The PDK used here is IHP SG13G2 with a modified .lib file: the timing, capacitance and power values were changed, while the .lef, .gds and wire RC files are unchanged. All results below are for the modified .lib, and differ from what the original PDK gives.

## src/rtl/mbox_channel_ctl.sv

```systemverilog
// MBOX channel control: command-list fetch, CCW decode, data-word
// address generation and logout for NCH DMA channels.
module mbox_channel_ctl #(
    parameter int NCH = 8,
    parameter int AW  = 22
) (
    input  logic           mboxClk,
    input  logic           reset,
    input  logic [NCH-1:0] chStart,
    input  logic [NCH-1:0] chReq,
    input  logic           memAck,
    input  logic           memErr,
    input  logic [35:0]    memRData,
    output logic           memReq,
    output logic           memWrite,
    output logic [AW-1:0]  memAddr,
    output logic [35:0]    memWData,
    output logic [NCH-1:0] chGrant,
    output logic           chDataValid,
    output logic [AW-1:0]  chDataAddr,
    output logic           chReverse,
    output logic [NCH-1:0] chActive,
    output logic [NCH-1:0] chDone,
    output logic [NCH-1:0] chError
);

    localparam int CW = (NCH > 1) ? $clog2(NCH) : 1;

    typedef enum logic [2:0] {
        IDLE,
        ICP_RD,
        CCW_RD,
        STORE,
        DONE
    } state_t;

    state_t                     state_q, state_d;
    logic [CW-1:0]              cur_q, cur_d;
    logic [NCH-1:0]             pend_q, pend_d;
    logic [NCH-1:0]             act_q, act_d;
    logic [NCH-1:0]             err_q, err_d;
    logic [NCH-1:0][AW-1:0]     clp_q, clp_d;
    logic [NCH-1:0][10:0]       wc_q, wc_d;
    logic [NCH-1:0][AW-1:0]     da_q, da_d;
    logic [NCH-1:0]             halt_q, halt_d;
    logic [NCH-1:0]             rev_q, rev_d;
    logic                       mreq_q, mreq_d;
    logic                       mwr_q, mwr_d;
    logic [AW-1:0]              maddr_q, maddr_d;
    logic [35:0]                mwdata_q, mwdata_d;
    logic [NCH-1:0]             grant_q, grant_d;
    logic                       dvalid_q, dvalid_d;
    logic [AW-1:0]              daddr_q, daddr_d;
    logic                       drev_q, drev_d;

    logic                       ack;
    logic                       pany, rany;
    logic [CW-1:0]              psel, rsel;

    // Arbitration, FSM next state and all register updates
    always_comb begin
        state_d  = state_q;
        cur_d    = cur_q;
        pend_d   = pend_q;
        act_d    = act_q;
        err_d    = err_q;
        clp_d    = clp_q;
        wc_d     = wc_q;
        da_d     = da_q;
        halt_d   = halt_q;
        rev_d    = rev_q;
        mreq_d   = mreq_q;
        mwr_d    = mwr_q;
        maddr_d  = maddr_q;
        mwdata_d = mwdata_q;
        grant_d  = '0;
        dvalid_d = 1'b0;
        daddr_d  = '0;
        drev_d   = 1'b0;
        pany     = 1'b0;
        rany     = 1'b0;
        psel     = '0;
        rsel     = '0;
        ack      = memAck & mreq_q;

        // Downward scan so the lowest index is the one left selected
        for (int i = NCH - 1; i >= 0; i--) begin
            if (pend_q[i]) begin
                pany = 1'b1;
                psel = CW'(i);
            end
            if (chReq[i] && act_q[i] && (wc_q[i] != 11'd0)) begin
                rany = 1'b1;
                rsel = CW'(i);
            end
        end

        for (int i = 0; i < NCH; i++) begin
            if (chStart[i] && !act_q[i]) begin
                pend_d[i] = 1'b1;
                err_d[i]  = 1'b0;
            end
        end

        unique case (state_q)
            IDLE: begin
                if (pany) begin
                    cur_d        = psel;
                    pend_d[psel] = 1'b0;
                    state_d      = ICP_RD;
                end else if (rany) begin
                    grant_d[rsel] = 1'b1;
                    dvalid_d      = 1'b1;
                    daddr_d       = da_q[rsel];
                    drev_d        = rev_q[rsel];
                    da_d[rsel]    = rev_q[rsel] ? da_q[rsel] - AW'(1)
                                                : da_q[rsel] + AW'(1);
                    wc_d[rsel]    = wc_q[rsel] - 11'd1;
                    if (wc_q[rsel] == 11'd1) begin
                        cur_d = rsel;
                        if (halt_q[rsel]) begin
                            state_d = STORE;
                        end else begin
                            clp_d[rsel] = clp_q[rsel] + AW'(1);
                            state_d     = CCW_RD;
                        end
                    end
                end
            end
            ICP_RD: begin
                if (!mreq_q) begin
                    mreq_d   = 1'b1;
                    mwr_d    = 1'b0;
                    maddr_d  = AW'({cur_q, 2'b00});
                    mwdata_d = '0;
                end else if (ack) begin
                    mreq_d = 1'b0;
                    if (memErr) begin
                        err_d[cur_q] = 1'b1;
                        state_d      = STORE;
                    end else begin
                        clp_d[cur_q] = memRData[AW-1:0];
                        act_d[cur_q] = 1'b1;
                        state_d      = CCW_RD;
                    end
                end
            end
            CCW_RD: begin
                if (!mreq_q) begin
                    mreq_d   = 1'b1;
                    mwr_d    = 1'b0;
                    maddr_d  = clp_q[cur_q];
                    mwdata_d = '0;
                end else if (ack) begin
                    mreq_d = 1'b0;
                    if (memErr) begin
                        err_d[cur_q] = 1'b1;
                        state_d      = STORE;
                    end else if (memRData[35]) begin
                        wc_d[cur_q]   = memRData[32:22];
                        da_d[cur_q]   = memRData[AW-1:0];
                        halt_d[cur_q] = memRData[34];
                        rev_d[cur_q]  = memRData[33];
                        if (memRData[32:22] != 11'd0) begin
                            state_d = IDLE;
                        end else if (memRData[34]) begin
                            state_d = STORE;
                        end else begin
                            clp_d[cur_q] = clp_q[cur_q] + AW'(1);
                        end
                    end else if (memRData[34]) begin
                        clp_d[cur_q] = memRData[AW-1:0];
                    end else begin
                        state_d = STORE;
                    end
                end
            end
            STORE: begin
                if (!mreq_q) begin
                    mreq_d   = 1'b1;
                    mwr_d    = 1'b1;
                    maddr_d  = AW'({cur_q, 2'b01});
                    mwdata_d = {1'b1, err_q[cur_q], 1'b0,
                                wc_q[cur_q], clp_q[cur_q]};
                end else if (ack) begin
                    mreq_d  = 1'b0;
                    mwr_d   = 1'b0;
                    state_d = DONE;
                end
            end
            DONE: begin
                act_d[cur_q] = 1'b0;
                state_d      = IDLE;
            end
            default: state_d = IDLE;
        endcase
    end

    // State and per-channel registers
    always_ff @(posedge mboxClk or posedge reset) begin
        if (reset) begin
            state_q  <= IDLE;
            cur_q    <= '0;
            pend_q   <= '0;
            act_q    <= '0;
            err_q    <= '0;
            clp_q    <= '0;
            wc_q     <= '0;
            da_q     <= '0;
            halt_q   <= '0;
            rev_q    <= '0;
            mreq_q   <= 1'b0;
            mwr_q    <= 1'b0;
            maddr_q  <= '0;
            mwdata_q <= '0;
            grant_q  <= '0;
            dvalid_q <= 1'b0;
            daddr_q  <= '0;
            drev_q   <= 1'b0;
        end else begin
            state_q  <= state_d;
            cur_q    <= cur_d;
            pend_q   <= pend_d;
            act_q    <= act_d;
            err_q    <= err_d;
            clp_q    <= clp_d;
            wc_q     <= wc_d;
            da_q     <= da_d;
            halt_q   <= halt_d;
            rev_q    <= rev_d;
            mreq_q   <= mreq_d;
            mwr_q    <= mwr_d;
            maddr_q  <= maddr_d;
            mwdata_q <= mwdata_d;
            grant_q  <= grant_d;
            dvalid_q <= dvalid_d;
            daddr_q  <= daddr_d;
            drev_q   <= drev_d;
        end
    end

    // Done pulse is the decoded DONE state for the channel in service
    always_comb begin
        chDone = '0;
        if (state_q == DONE) begin
            chDone[cur_q] = 1'b1;
        end
    end

    assign memReq      = mreq_q;
    assign memWrite    = mwr_q;
    assign memAddr     = maddr_q;
    assign memWData    = mwdata_q;
    assign chGrant     = grant_q;
    assign chDataValid = dvalid_q;
    assign chDataAddr  = daddr_q;
    assign chReverse   = drev_q;
    assign chActive    = act_q;
    assign chError     = err_q;

endmodule

```

## config.mk

```make
export PLATFORM = ihp-sg13g2
export DESIGN_NAME = mbox_channel_ctl
export DESIGN_NICKNAME = d
export VERILOG_FILES = /design/src/rtl/mbox_channel_ctl.sv
export SDC_FILE = /design/constraint.sdc
export NUM_CORES = 2
export LEC_CHECK = 0
export BUFFER_PORTS_ARGS = -buffer_cell sg13g2_buf_2
export CAP_MARGIN = 10
export CORE_MARGIN = 35
export CORE_UTILIZATION = 60
export DETAILED_ROUTE_END_ITERATION = 16
export LIB_FILES = /design/modified/sg13g2_stdcell_typ_1p20V_25C.lib
export PLACE_DENSITY = 0.8
export SYNTH_ARGS = -nofsm -noshare
export SYNTH_HDL_FRONTEND = slang
export SYNTH_SLANG_ARGS = --single-unit
```

## constraint.sdc

```tcl
create_clock -name mboxClk -period 11.5 [get_ports mboxClk]
set_clock_uncertainty 0.15 [all_clocks]
set_input_delay 1.725 -clock mboxClk [delete_from_list [all_inputs] [get_ports mboxClk]]
set_output_delay 1.725 -clock mboxClk [all_outputs]
set_load 0.01 [all_outputs]
```

## ihp-sg13g2_excerpts/config.mk

```make
# Some lines of ihp-sg13g2/config.mk
# The design's config.mk overrides what is set with ?=.
export DONT_USE_CELLS += \
sg13g2_lgcp_1 \
sg13g2_sighold \
sg13g2_slgcp_1 \
sg13g2_dfrbp_2
export MIN_ROUTING_LAYER    ?= Metal2
export MAX_ROUTING_LAYER    ?= Metal5
```

## ihp-sg13g2_excerpts/tech.lef

```lef
# Some lines of ihp-sg13g2/lef/sg13g2_tech.lef
LAYER Metal2
  TYPE ROUTING ;
  DIRECTION VERTICAL ;
  PITCH 0.48 ;
  WIDTH 0.20 ;
END Metal2
LAYER Metal3
  TYPE ROUTING ;
  DIRECTION HORIZONTAL ;
  PITCH 0.42 ;
  WIDTH 0.20 ;
END Metal3
LAYER Metal4
  TYPE ROUTING ;
  DIRECTION VERTICAL ;
  PITCH 0.48 ;
  WIDTH 0.20 ;
END Metal4
LAYER Metal5
  TYPE ROUTING ;
  DIRECTION HORIZONTAL ;
  PITCH 0.42 ;
  WIDTH 0.20 ;
END Metal5
# Some lines of ihp-sg13g2/lef/sg13g2_stdcell.lef
SITE CoreSite
  CLASS CORE ;
  SIZE 0.48 BY 3.78 ;
END CoreSite
```

## ihp-sg13g2_excerpts/setRC.tcl

```tcl
# Some lines of ihp-sg13g2/setRC.tcl
# kohm/um and pF/um, for estimates until the routed wires are extracted.
set_layer_rc -layer Metal2 -resistance 2.53519E-03 -capacitance 1.69121E-04
set_layer_rc -layer Metal3 -resistance 1.54329E-03 -capacitance 1.82832E-04
set_layer_rc -layer Metal4 -resistance 6.31424E-04 -capacitance 1.66454E-04
set_layer_rc -layer Metal5 -resistance 6.84051E-04 -capacitance 8.57431E-05
set_wire_rc -signal -resistance 2.07259E-03 -capacitance 1.73072E-04
set_wire_rc -clock -resistance 2.48603E-03 -capacitance 1.44812E-04
```

## ihp-sg13g2_excerpts/modified/cells.lib

```liberty
/* modified .lib (not the original values) */
/* Excerpt of the modified library that the flow read. Cells: for some kinds of gate, the type with
   the most instances after synthesis. It also covers part of the worst setup path after synthesis.
   Delay tables are given for some arcs of that path, cut to the rows and columns near its slews and
   loads. Of an arc's conditions, only those that set its delay on the path are kept. The other
   tables are samples, cut to their first index points. Everything else is left out. */
/* /design/modified/sg13g2_stdcell_typ_1p20V_25C.lib (modified) */
library (sg13g2_stdcell_typ_1p20V_25C) {
  delay_model : table_lookup;
  capacitive_load_unit (1,pf);
  leakage_power_unit : "1pW";
  time_unit : "1ns";
  voltage_unit : "1V";
  nom_voltage : 1.2;
  power_lut_template (POWER_7x7ds1) {
    variable_1 : input_transition_time;
    variable_2 : total_output_net_capacitance;
  }
  lu_table_template (TIMING_DELAY_7x7ds1) {
    variable_1 : input_net_transition;
    variable_2 : total_output_net_capacitance;
  }
  power_lut_template (passive_POWER_7x1ds1) {
    variable_1 : input_transition_time;
  }
  cell (sg13g2_a22oi_1) {
    area : 10.8486;
    cell_leakage_power : 165.249;
    pin (Y) {
      direction : "output";
      function : "!((A1*A2)+(B1*B2))";
      timing () {
        related_pin : "A1";
        timing_sense : negative_unate;
        timing_type : combinational;
        when : "(A2 * B1)";
        cell_fall (TIMING_DELAY_7x7ds1) {
          index_1 ("0.0186, 0.0966, 0.174");
          index_2 ("0.001, 0.0234");
          values ( \
            "0.0320319, 0.100562", \
            "0.0547821, 0.13083", \
            "0.069456, 0.157766" \
          );
        }
      }
      internal_power () {
        related_pin : "B2";
        rise_power (POWER_7x7ds1) {
          index_1 ("0.0186, 0.0966");
          index_2 ("0.001, 0.0234");
          values ( \
            "0.00422545, 0.00462445", \
            "0.00379305, 0.00425523" \
          );
        }
      }
    }
    pin (A1) {
      direction : "input";
      capacitance : 0.00245185;
    }
    pin (A2) {
      direction : "input";
      capacitance : 0.0024456;
    }
    pin (B1) {
      direction : "input";
      capacitance : 0.00239992;
    }
    pin (B2) {
      direction : "input";
      capacitance : 0.00238216;
    }
  }
  cell (sg13g2_and2_1) {
    area : 9.072;
    cell_leakage_power : 143.114;
    pin (X) {
      direction : "output";
      function : "(A*B)";
      timing () {
        related_pin : "B";
        timing_sense : positive_unate;
        timing_type : combinational;
        cell_rise (TIMING_DELAY_7x7ds1) {
          index_1 ("0.0186, 0.0966");
          index_2 ("0.001, 0.0234");
          values ( \
            "0.051731, 0.101986", \
            "0.0743009, 0.125132" \
          );
        }
      }
    }
    pin (A) {
      direction : "input";
      capacitance : 0.00226288;
    }
    pin (B) {
      direction : "input";
      capacitance : 0.00225715;
    }
  }
  cell (sg13g2_buf_1) {
    area : 7.2576;
    cell_leakage_power : 154.444;
    pin (X) {
      direction : "output";
      function : "A";
      timing () {
        related_pin : "A";
        timing_sense : positive_unate;
        timing_type : combinational;
        cell_rise (TIMING_DELAY_7x7ds1) {
          index_1 ("0.0186, 0.0966, 0.174");
          index_2 ("0.001, 0.0234, 0.039");
          values ( \
            "0.0422458, 0.0980178, 0.135057", \
            "0.0705282, 0.126844, 0.163944", \
            "0.0882198, 0.145162, 0.182192" \
          );
        }
      }
    }
    pin (A) {
      direction : "input";
      capacitance : 0.00160701;
    }
  }
  cell (sg13g2_dfrbpq_1) {
    area : 48.9888;
    cell_leakage_power : 617.724;
    pin (Q) {
      direction : "output";
      function : "IQ";
      timing () {
        related_pin : "CLK";
        timing_sense : non_unate;
        timing_type : rising_edge;
        cell_rise (TIMING_DELAY_7x7ds1) {
          index_1 ("0.0186, 0.0966, 0.174");
          index_2 ("0.001, 0.0234, 0.039");
          values ( \
            "0.137555, 0.194969, 0.233087", \
            "0.170617, 0.228538, 0.266758", \
            "0.193206, 0.25102, 0.28923" \
          );
        }
      }
    }
    pin (CLK) {
      direction : "input";
      capacitance : 0.0026035;
      internal_power () {
        rise_power (passive_POWER_7x1ds1) {
          index_1 ("0.0186, 0.0966");
          values ( \
            "0.020547, 0.0198285" \
          );
        }
      }
    }
    pin (D) {
      direction : "input";
      capacitance : 0.00133444;
    }
    pin (RESET_B) {
      direction : "input";
      capacitance : 0.00478146;
    }
    ff (IQ,IQN) {
      clear : "RESET_B'";
      clocked_on : "CLK";
      next_state : "D";
    }
  }
  cell (sg13g2_inv_1) {
    area : 5.4432;
    cell_leakage_power : 91.9847;
    pin (Y) {
      direction : "output";
      function : "!(A)";
      timing () {
        related_pin : "A";
        timing_sense : negative_unate;
        timing_type : combinational;
        cell_rise (TIMING_DELAY_7x7ds1) {
          index_1 ("0.0186, 0.0966, 0.174");
          index_2 ("0.001, 0.0234");
          values ( \
            "0.0191252, 0.0789541", \
            "0.0370451, 0.118462", \
            "0.0459971, 0.149758" \
          );
        }
      }
    }
    pin (A) {
      direction : "input";
      capacitance : 0.00226529;
    }
  }
  cell (sg13g2_mux2_1) {
    area : 18.144;
    cell_leakage_power : 337.484;
    pin (X) {
      direction : "output";
      function : "(!S*A0)+(S*A1)";
      timing () {
        related_pin : "A1";
        timing_sense : positive_unate;
        timing_type : combinational;
        cell_fall (TIMING_DELAY_7x7ds1) {
          index_1 ("0.0186, 0.0966, 0.174");
          index_2 ("0.001, 0.0234, 0.039");
          values ( \
            "0.0698353, 0.123673, 0.150685", \
            "0.092646, 0.147195, 0.174347", \
            "0.109943, 0.166022, 0.193373" \
          );
        }
      }
    }
    pin (A0) {
      direction : "input";
      capacitance : 0.00191858;
    }
    pin (A1) {
      direction : "input";
      capacitance : 0.00199038;
    }
    pin (S) {
      direction : "input";
      capacitance : 0.00348471;
    }
  }
  cell (sg13g2_nand2_1) {
    area : 7.2576;
    cell_leakage_power : 69.0588;
    pin (Y) {
      direction : "output";
      function : "!(A*B)";
      timing () {
        related_pin : "A";
        timing_sense : negative_unate;
        timing_type : combinational;
        cell_rise (TIMING_DELAY_7x7ds1) {
          index_1 ("0.0186, 0.0966, 0.174");
          index_2 ("0.001, 0.0234, 0.039");
          values ( \
            "0.0224908, 0.0859917, 0.128795", \
            "0.0432685, 0.128218, 0.172548", \
            "0.0536375, 0.161675, 0.2113" \
          );
        }
      }
    }
    pin (A) {
      direction : "input";
      capacitance : 0.0024819;
    }
    pin (B) {
      direction : "input";
      capacitance : 0.00256118;
    }
  }
  cell (sg13g2_nor2_1) {
    area : 7.2576;
    cell_leakage_power : 100.337;
    pin (Y) {
      direction : "output";
      function : "!(A+B)";
    }
    pin (A) {
      direction : "input";
      capacitance : 0.00270621;
    }
    pin (B) {
      direction : "input";
      capacitance : 0.00259796;
    }
  }
  cell (sg13g2_nor2b_1) {
    area : 9.072;
    pin (Y) {
      direction : "output";
      function : "!(A+!B_N)";
      timing () {
        related_pin : "B_N";
        timing_sense : positive_unate;
        timing_type : combinational;
        cell_fall (TIMING_DELAY_7x7ds1) {
          index_1 ("0.0186, 0.0966");
          index_2 ("0.001, 0.0234");
          values ( \
            "0.0618751, 0.118565", \
            "0.09694, 0.15487" \
          );
        }
      }
    }
    pin (A) {
      direction : "input";
      capacitance : 0.0026019;
    }
    pin (B_N) {
      direction : "input";
      capacitance : 0.00201668;
    }
  }
  cell (sg13g2_o21ai_1) {
    area : 9.072;
    cell_leakage_power : 117.775;
    pin (Y) {
      direction : "output";
      function : "!((A1+A2)*B1)";
      timing () {
        related_pin : "A1";
        timing_sense : negative_unate;
        timing_type : combinational;
        cell_fall (TIMING_DELAY_7x7ds1) {
          index_1 ("0.0186, 0.0966");
          index_2 ("0.001, 0.0234");
          values ( \
            "0.041245, 0.125832", \
            "0.0651589, 0.157134" \
          );
        }
      }
      internal_power () {
        related_pin : "B1";
        rise_power (POWER_7x7ds1) {
          index_1 ("0.0186, 0.0966");
          index_2 ("0.001, 0.0234");
          values ( \
            "0.00188149, 0.00245205", \
            "0.0017111, 0.00218983" \
          );
        }
      }
    }
    pin (A1) {
      direction : "input";
      capacitance : 0.00269724;
    }
    pin (A2) {
      direction : "input";
      capacitance : 0.00267248;
    }
    pin (B1) {
      direction : "input";
      capacitance : 0.0025677;
    }
  }
  cell (sg13g2_or2_1) {
    area : 9.072;
    cell_leakage_power : 155.108;
    pin (X) {
      direction : "output";
      function : "(A+B)";
    }
    pin (A) {
      direction : "input";
      capacitance : 0.00209844;
    }
    pin (B) {
      direction : "input";
      capacitance : 0.00195255;
    }
  }
  cell (sg13g2_or4_1) {
    area : 14.5152;
    pin (X) {
      direction : "output";
      function : "(A+B+C+D)";
      timing () {
        related_pin : "A";
        timing_sense : positive_unate;
        timing_type : combinational;
        cell_fall (TIMING_DELAY_7x7ds1) {
          index_1 ("0.0186, 0.0966");
          index_2 ("0.001, 0.0234");
          values ( \
            "0.134154, 0.19677", \
            "0.153007, 0.215608" \
          );
        }
      }
    }
    pin (A) {
      direction : "input";
      capacitance : 0.00219967;
    }
    pin (B) {
      direction : "input";
      capacitance : 0.00212258;
    }
    pin (C) {
      direction : "input";
      capacitance : 0.00209473;
    }
    pin (D) {
      direction : "input";
      capacitance : 0.00202495;
    }
  }
  cell (sg13g2_tielo) {
    area : 7.2576;
    cell_leakage_power : 53.7986;
    pin (L_LO) {
      direction : "output";
      function : "0";
    }
  }
  cell (sg13g2_xnor2_1) {
    area : 14.5152;
    cell_leakage_power : 151.918;
    pin (Y) {
      direction : "output";
      function : "!(A^B)";
    }
    pin (A) {
      direction : "input";
      capacitance : 0.00404769;
    }
    pin (B) {
      direction : "input";
      capacitance : 0.00366358;
    }
  }
  cell (sg13g2_xor2_1) {
    area : 14.5152;
    pin (X) {
      direction : "output";
      function : "(A^B)";
      timing () {
        related_pin : "A";
        timing_sense : positive_unate;
        timing_type : combinational;
        when : "!B";
        cell_rise (TIMING_DELAY_7x7ds1) {
          index_1 ("0.0186, 0.0966, 0.174");
          index_2 ("0.001, 0.0234");
          values ( \
            "0.0754272, 0.215922", \
            "0.114137, 0.25392", \
            "0.140293, 0.279412" \
          );
        }
      }
    }
    pin (A) {
      direction : "input";
      capacitance : 0.00413659;
    }
    pin (B) {
      direction : "input";
      capacitance : 0.00369764;
    }
  }
}
```

# results with the modified .lib
### Word level (Yosys, flattened, before mapping)

Cells that the tools add are included.

| cells by class | value |
|---|---|
| mux-type cells | 173 |
| divide/modulo/power cells | 0 |
| multipliers | 0 |
| equal/unequal tests | 30 |
| shift-type cells | 0 |
| bitwise logic cells | 8 |
| magnitude comparators | 6 |
| reduce and logical (&&, ||, !) cells | 63 |
| $add $sub $neg | 5 |

Operators with widths:

| operator | count |
|---|---|
| $mux 176 | 20 |
| $bwmux 176 | 5 |
| $mux 88 | 6 |
| $pmux 176 s3 | 1 |
| $pmux 176 s2 | 1 |
| $mux 22 | 12 |
| $bmux 22 s3 | 3 |
| $bwmux 88 | 2 |
| $pmux 88 s2 | 1 |
| $demux 22 s3 | 2 |
| $mux 8 | 13 |
| $mux 3 | 33 |
| $reduce_bool 11->1 | 9 |
| $mux 36 | 2 |
| $pmux 36 s2 | 1 |
| $add 22x1->22 const B | 3 |
| $bmux 11 s3 | 2 |
| $demux 11 s3 | 2 |
| $pmux 22 s3 | 1 |
| $mux 1 | 51 |
| $mux 11 | 4 |
| $ne 2x2->1 const B | 17 |
| $logic_and 1x1->1 | 27 |
| $sub 22x1->22 const B | 1 |
| other kinds (33) | 66 |

| word-level totals | value |
|---|---|
| register bits after elaboration | 578 |
| word-level logic and storage cells | 324 |
| bits in latches | 0 |
| memory bits (read-only) | 0 |
| input bits | 56 |
| output and inout bits | 116 |
| memories kept | 0 |
| memory bits (writable) | 0 |

### Logic depth before layout (Yosys ltp)

| logic depth | value |
|---|---|
| depth in word-level cells | 20 |
| gate-level depth with buffers | 25 |
| mapped depth without buffers | 13 |

### Least setup slack after synthesis

No wires, ideal clock.

| timing | value |
|---|---|
| kind | input to register |
| start point | input chReq[0] |
| end point | register clp_q[108] in the netlist's numbering |
| data arrival time | 3.385 ns |
| cell stages on the path | 20 |
| setup slack | 7.860 ns |
| path buffers | 9 |
| data required time | 11.246 ns |
| setup time | 0.104 ns |
| path through | and2_1 buf_1 a22oi_1 buf_8 nor2b_1 buf_2 nor2_1 buf_2 buf_4 a22oi_1 buf_1 or4_1 buf_4 or4_1 buf_4 nor4_2 xor2_1 buf_4 o21ai_1 mux2_1 |

| between the ends | value |
|---|---|
| cells in the longest elaborated chain, start to end | 13 |
| elaborated cells on any way between the ends | 27 |
| classes of those cells | add/sub (1); order compare (2); eq/ne (4); mux (16); reduce/logical (4) |

RTL lines:

| item | line | source |
|---|---|---|
| start, declared | 10 | `input logic [NCH-1:0] chReq,` |
| $logic_and 1x1->1 (*) (2 in a row) | 92 | `if (chReq[i] && act_q[i] && (wc_q[i] != 11'd0)) begin` |
| branches (longest 11 deep; another with $add 22x1->22) | -- |  |
| end signal, assigned | 226 | `clp_q <= clp_d;` |
| end, declared | 42 | `logic [NCH-1:0][AW-1:0] clp_q, clp_d;` |

Every way passes the cells marked *. The select of a mux whose other input is x is not followed.
A chain may end at the register's enable or synchronous reset.

### Final worst setup path

| timing | value |
|---|---|
| start point | input chReq[6] |
| end point | register clp_q[50] in the netlist's numbering |

| between the ends | value |
|---|---|
| cells in the longest elaborated chain, start to end | 19 |
| elaborated cells on any way between the ends | 39 |
| classes of those cells | add/sub (1); order compare (2); eq/ne (4); mux (28); reduce/logical (4) |

RTL lines:

| item | line |
|---|---|
| $logic_and 1x1->1 (*) (2 in a row) | 92 |
| branches (longest 17 deep; another with $add 22x1->22) | -- |

Marks and branches as above.

### Use of the excerpt's cells after synthesis

Instances and area:

| cell type | count | area of all instances (um^2) |
|---|---|---|
| o21ai_1 | 704 | 6386.7 |
| buf_1 | 653 | 4739.2 |
| a22oi_1 | 616 | 6682.7 |
| nand2_1 | 578 | 4194.9 |
| dfrbpq_1 | 577 | 28266.5 |
| mux2_1 | 339 | 6150.8 |
| nor2_1 | 131 | 950.7 |
| inv_1 | 99 | 538.9 |
| and2_1 | 88 | 798.3 |
| xnor2_1 | 45 | 653.2 |
| nor2b_1 | 24 | 217.7 |
| xor2_1 | 22 | 319.3 |
| or2_1 | 21 | 190.5 |
| or4_1 | 9 | 130.6 |
| tielo | 1 | 7.3 |
| other types (23) | 809 | 9522.0 |
| all cells | 4716 | 69749.5 |

### Slew, load and delay along the worst setup path after synthesis

No wires, ideal clock.

| launch | value |
|---|---|
| kind | input to register |
| input arrival | 1.7250 ns |

Arc by arc:

| cell type | arc | transitions | input slew (ns) | fanout | load capacitance (pF) | arc delay (ns) |
|---|---|---|---|---|---|---|
| and2_1 | B to X | rise to rise | 0.0000 | 1 | 0.0016 | 0.0478 |
| buf_1 | A to X | rise to rise | 0.0166 | 6 | 0.0143 | 0.0745 |
| a22oi_1 | A1 to Y | rise to fall | 0.0572 | 1 | 0.0060 | 0.0594 |
| buf_8 | A to X | fall to fall | 0.0478 | 10 | 0.0254 | 0.0728 |
| nor2b_1 | B_N to Y | fall to fall | 0.0221 | 1 | 0.0018 | 0.0656 |
| buf_2 | A to X | fall to fall | 0.0215 | 5 | 0.0126 | 0.0663 |
| nor2_1 | A to Y | fall to rise | 0.0278 | 1 | 0.0019 | 0.0525 |
| buf_2 | A to X | rise to rise | 0.0372 | 4 | 0.0139 | 0.0720 |
| buf_4 | A to X | rise to rise | 0.0345 | 10 | 0.0248 | 0.0840 |
| a22oi_1 | A1 to Y | rise to fall | 0.0359 | 1 | 0.0016 | 0.0389 |
| buf_1 | A to X | fall to fall | 0.0284 | 3 | 0.0074 | 0.0618 |
| or4_1 | A to X | fall to fall | 0.0283 | 1 | 0.0025 | 0.1407 |
| buf_4 | A to X | fall to fall | 0.0292 | 7 | 0.0185 | 0.0677 |
| or4_1 | A to X | fall to fall | 0.0250 | 1 | 0.0025 | 0.1400 |
| buf_4 | A to X | fall to fall | 0.0292 | 10 | 0.0296 | 0.0743 |
| nor4_2 | A to Y | fall to rise | 0.0318 | 3 | 0.0100 | 0.1778 |
| xor2_1 | A to X | rise to rise | 0.1534 | 1 | 0.0027 | 0.1441 |
| buf_4 | A to X | rise to rise | 0.0654 | 8 | 0.0222 | 0.0964 |
| o21ai_1 | A1 to Y | rise to fall | 0.0348 | 1 | 0.0020 | 0.0499 |
| mux2_1 | A1 to X | fall to fall | 0.0302 | 1 | 0.0013 | 0.0740 |

| end of the path | value |
|---|---|
| data arrival time | 3.3854 ns |
| data required time | 11.2457 ns |
| setup slack | 7.8603 ns |

# results with the modified .lib
==> results.sh <==
export IMPL_status="complete, but fails checks"
export IMPL_violations="fanout limit"
export IMPL_period_needed_ns=5.388
export IMPL_wl_per_cell_um=45.88
export IMPL_power_density_mw_per_mm2=157.4
export IMPL_cts_root_buf="buf_16"
export IMPL_final_common_cell="o21ai_1"
export IMPL_vias=39289
export IMPL_nets=4669
export IMPL_avgViaCountPerCell=8.504
export IMPL_cts_tree="built"
export IMPL_synth_nets=4772
export IMPL_setup_worst_path_class="input port to flip-flop"
export IMPL_drv_fanout=1
export IMPL_rsz0062_at_grt="no"
export IMPL_drt_total_wl_um=212000
export IMPL_die_w_um=411.0
export IMPL_ys_seq_elements=577
export IMPL_fin_cells=4620
export IMPL_drive_gt1_share_pct=6.450
export IMPL_finalCoreUtilization_pct=62.48
export IMPL_die_height_um=411.0
export IMPL_clock_latency_ns=0.26
export IMPL_yosys_top_cells_area="dfrbpq_1 41%, a22oi_1 9.6%, o21ai_1 9.2%"
export IMPL_ys_seq_area_share_pct=40.53
export IMPL_arrival_ns=5.39
export IMPL_drv_slew=0
export IMPL_avgSynthCellArea_sq_um=14.79
export IMPL_synthCells=4716
export IMPL_worst_slew_pin_slew_ns=1.191
export IMPL_core_area_sq_mm=0.1147
export IMPL_synth_top_area_share_pct=40.53
export IMPL_p_total_uw=11280
export IMPL_final_cell_mix="704 x o21ai_1, 616 x a22oi_1, 578 x nand2_1"
export IMPL_hold_ws_ns=0.09166
export IMPL_grt_pass1_wl_um=299900
export IMPL_finalSetupViolations=0
export IMPL_startpoint_type="input port"
export IMPL_cts_setup_buffers=0
export IMPL_rows=89
export IMPL_io_pins=172
export IMPL_clock_path_buffers=3
export IMPL_grt_antenna_before_repair=0
export IMPL_area_delta_synth_final_pct=2.676
export IMPL_synth_top_flop_cell="dfrbpq_1"
export IMPL_r2r_start="wc_q[72]"
export IMPL_synth_warnings=1
export IMPL_path_clk_slew_ns=0.02
export IMPL_leakagePower_uw=3.164
export IMPL_diodes=0
export IMPL_synth_area_sq_mm=0.06977
export IMPL_clock_sinks=577
export IMPL_post_dp_hpwl_um=160900
export IMPL_grt_ovfl_total=0
export IMPL_drt_initial_drc_count=5047
export IMPL_fin_tns_setup_ns=0
export IMPL_period_share_pct=46.86
export IMPL_grtUsageTotal_pct=15.44
export IMPL_crit_required_ns=11.50
export IMPL_antenna_left=0
export IMPL_fmax_mhz=185.6
export IMPL_h_tree_depth=4
export IMPL_postCtsResizedCells=0
export IMPL_cts_buffers=90
export IMPL_cp_end_kind="flip-flop"
export IMPL_drc_errors=0
export IMPL_min_path_type="flip-flop to flip-flop"
export IMPL_initial_core_util_pct=60.86
export IMPL_dieArea_sq_mm=0.1689
export IMPL_worst_path_max_fanout=8
export IMPL_io_buffers=170
export IMPL_cp_startpoint="chReq[6]"
export IMPL_yosysTopAreaCell="dfrbpq_1"
export IMPL_tap_cells=0
export IMPL_grt_pass1_vias=35781
export IMPL_cap_violations=0
export IMPL_synthDistinctLibCells=38
export IMPL_ir_worst_vdd_mv=5.550
export IMPL_first_pass_iters=6
export IMPL_slew_headroom_pct=52.50
export IMPL_place_inst=4521
export IMPL_cts_hold_buf=0
export IMPL_grt_max_degree=17
export IMPL_gp_congestion=0.6182
export IMPL_hold_viol_final=0
export IMPL_min_delay_start="memAddr[6]"
through the flow:
step | setup slack [ns] | area [sq um]
floorplan | 1.135 | 69770
global placement | 6.172 | 67210
detailed placement | 6.122 | 67210
CTS | 6.422 | 71640
global route | 6.146 | 71640
finish | 6.112 | 71640
final cells by class:
cell class | count | area (sq um)
fill | 5720 | 43010
multi-input combinational | 3096 | 32660
sequential | 577 | 28270
timing repair buffer | 747 | 5730
clock buffer | 98 | 4414
inverter | 100 | 546.1
clock inverter | 1 | 18.14
tie | 1 | 7.258
synth_stat cells (all sizes together), types with 23 or more instances:
| cell type | instances |
|---|---|
| nor4 | 40 |
| o21ai | 704 |
| buf | 942 |
| nor2 | 135 |
| a21oi | 73 |
| nor3 | 61 |
| a21o | 23 |
| mux2 | 339 |
| dfrbpq | 577 |
| nand3 | 88 |
| xnor2 | 45 |
| a22oi | 616 |
| and2 | 88 |
| a221oi | 73 |
| nand4 | 52 |
| nand2 | 579 |
| nand3b | 26 |
| inv | 100 |
| nand2b | 38 |
| nor2b | 24 |
flip-flops by register name, summed over array words and instances, names as in the netlist, 8 cells and up:
name        cells
chActive        8
pend_q          8
halt_q          8
wc_q           88
rev_q           8
da_q          176
chError         8
chGrant         8
memAddr        22
memWData       35
chDataAddr     22
clp_q         176
logic make-up (layout without fill, tap and decap cells):
logic type                Yosys count  count (layout)  synth area share [%]
buffers and inverters            1042             946                 12.68
AOI/OAI and AO/OA                1489            1489                 21.63
DFF                               577             577                 40.53
muxes                             343             343                 9.037
other                               1               1               0.01041
xor gates and xnor gates           67              67                 1.394
and+or+nand+nor                  1197            1197                 14.73
worst max-delay path, cell delays in order:
cell      delay, ns
buf_2          0.05
and2_1         0.06
a221oi_1       0.28
o21ai_1        0.42
o21ai_1        0.57
nor2_2         0.26
a221oi_1       0.22
and4_1         0.17
nand4_1        0.22
a21o_1         0.12
buf_1          0.13
a21oi_1        0.40
buf_1          0.30
buf_1          0.29
mux2_1         0.16
worst paths after layout:
kind | endpoint | slack, ns | depth (start not counted)
max | clp_q[50] | 6.11 | 15
min reg2reg | memAddr[6] | 0.09 | 2
min in group asynchronous | chActive[7] | 1.59 | 2
min | memAddr[6] | 0.09 | 2
max reg2reg | clp_q[50] | 7.05 | 15
max in group asynchronous | chDataAddr[17] | 7.80 | 13
power by group:
| group | internal, uW | switching [uW] |
|---|---|---|
| combinational | 1100 | 1750 |
| sequential | 6020 | 222 |
| clock | 1610 | 569 |
layer usage:
metal   routed length, um  global-route usage, %  part of all wire [%]  up-vias
Metal1                  -                      -                     -    16654
Metal2              79900                  33.70                    38    18126
Metal3              91870                  24.76                    43     4030
Metal4              34090                  3.583                    16      479
Metal5               6096                 0.7998                   2.9        -
Note: power is estimated with default switching activity, not from simulation.
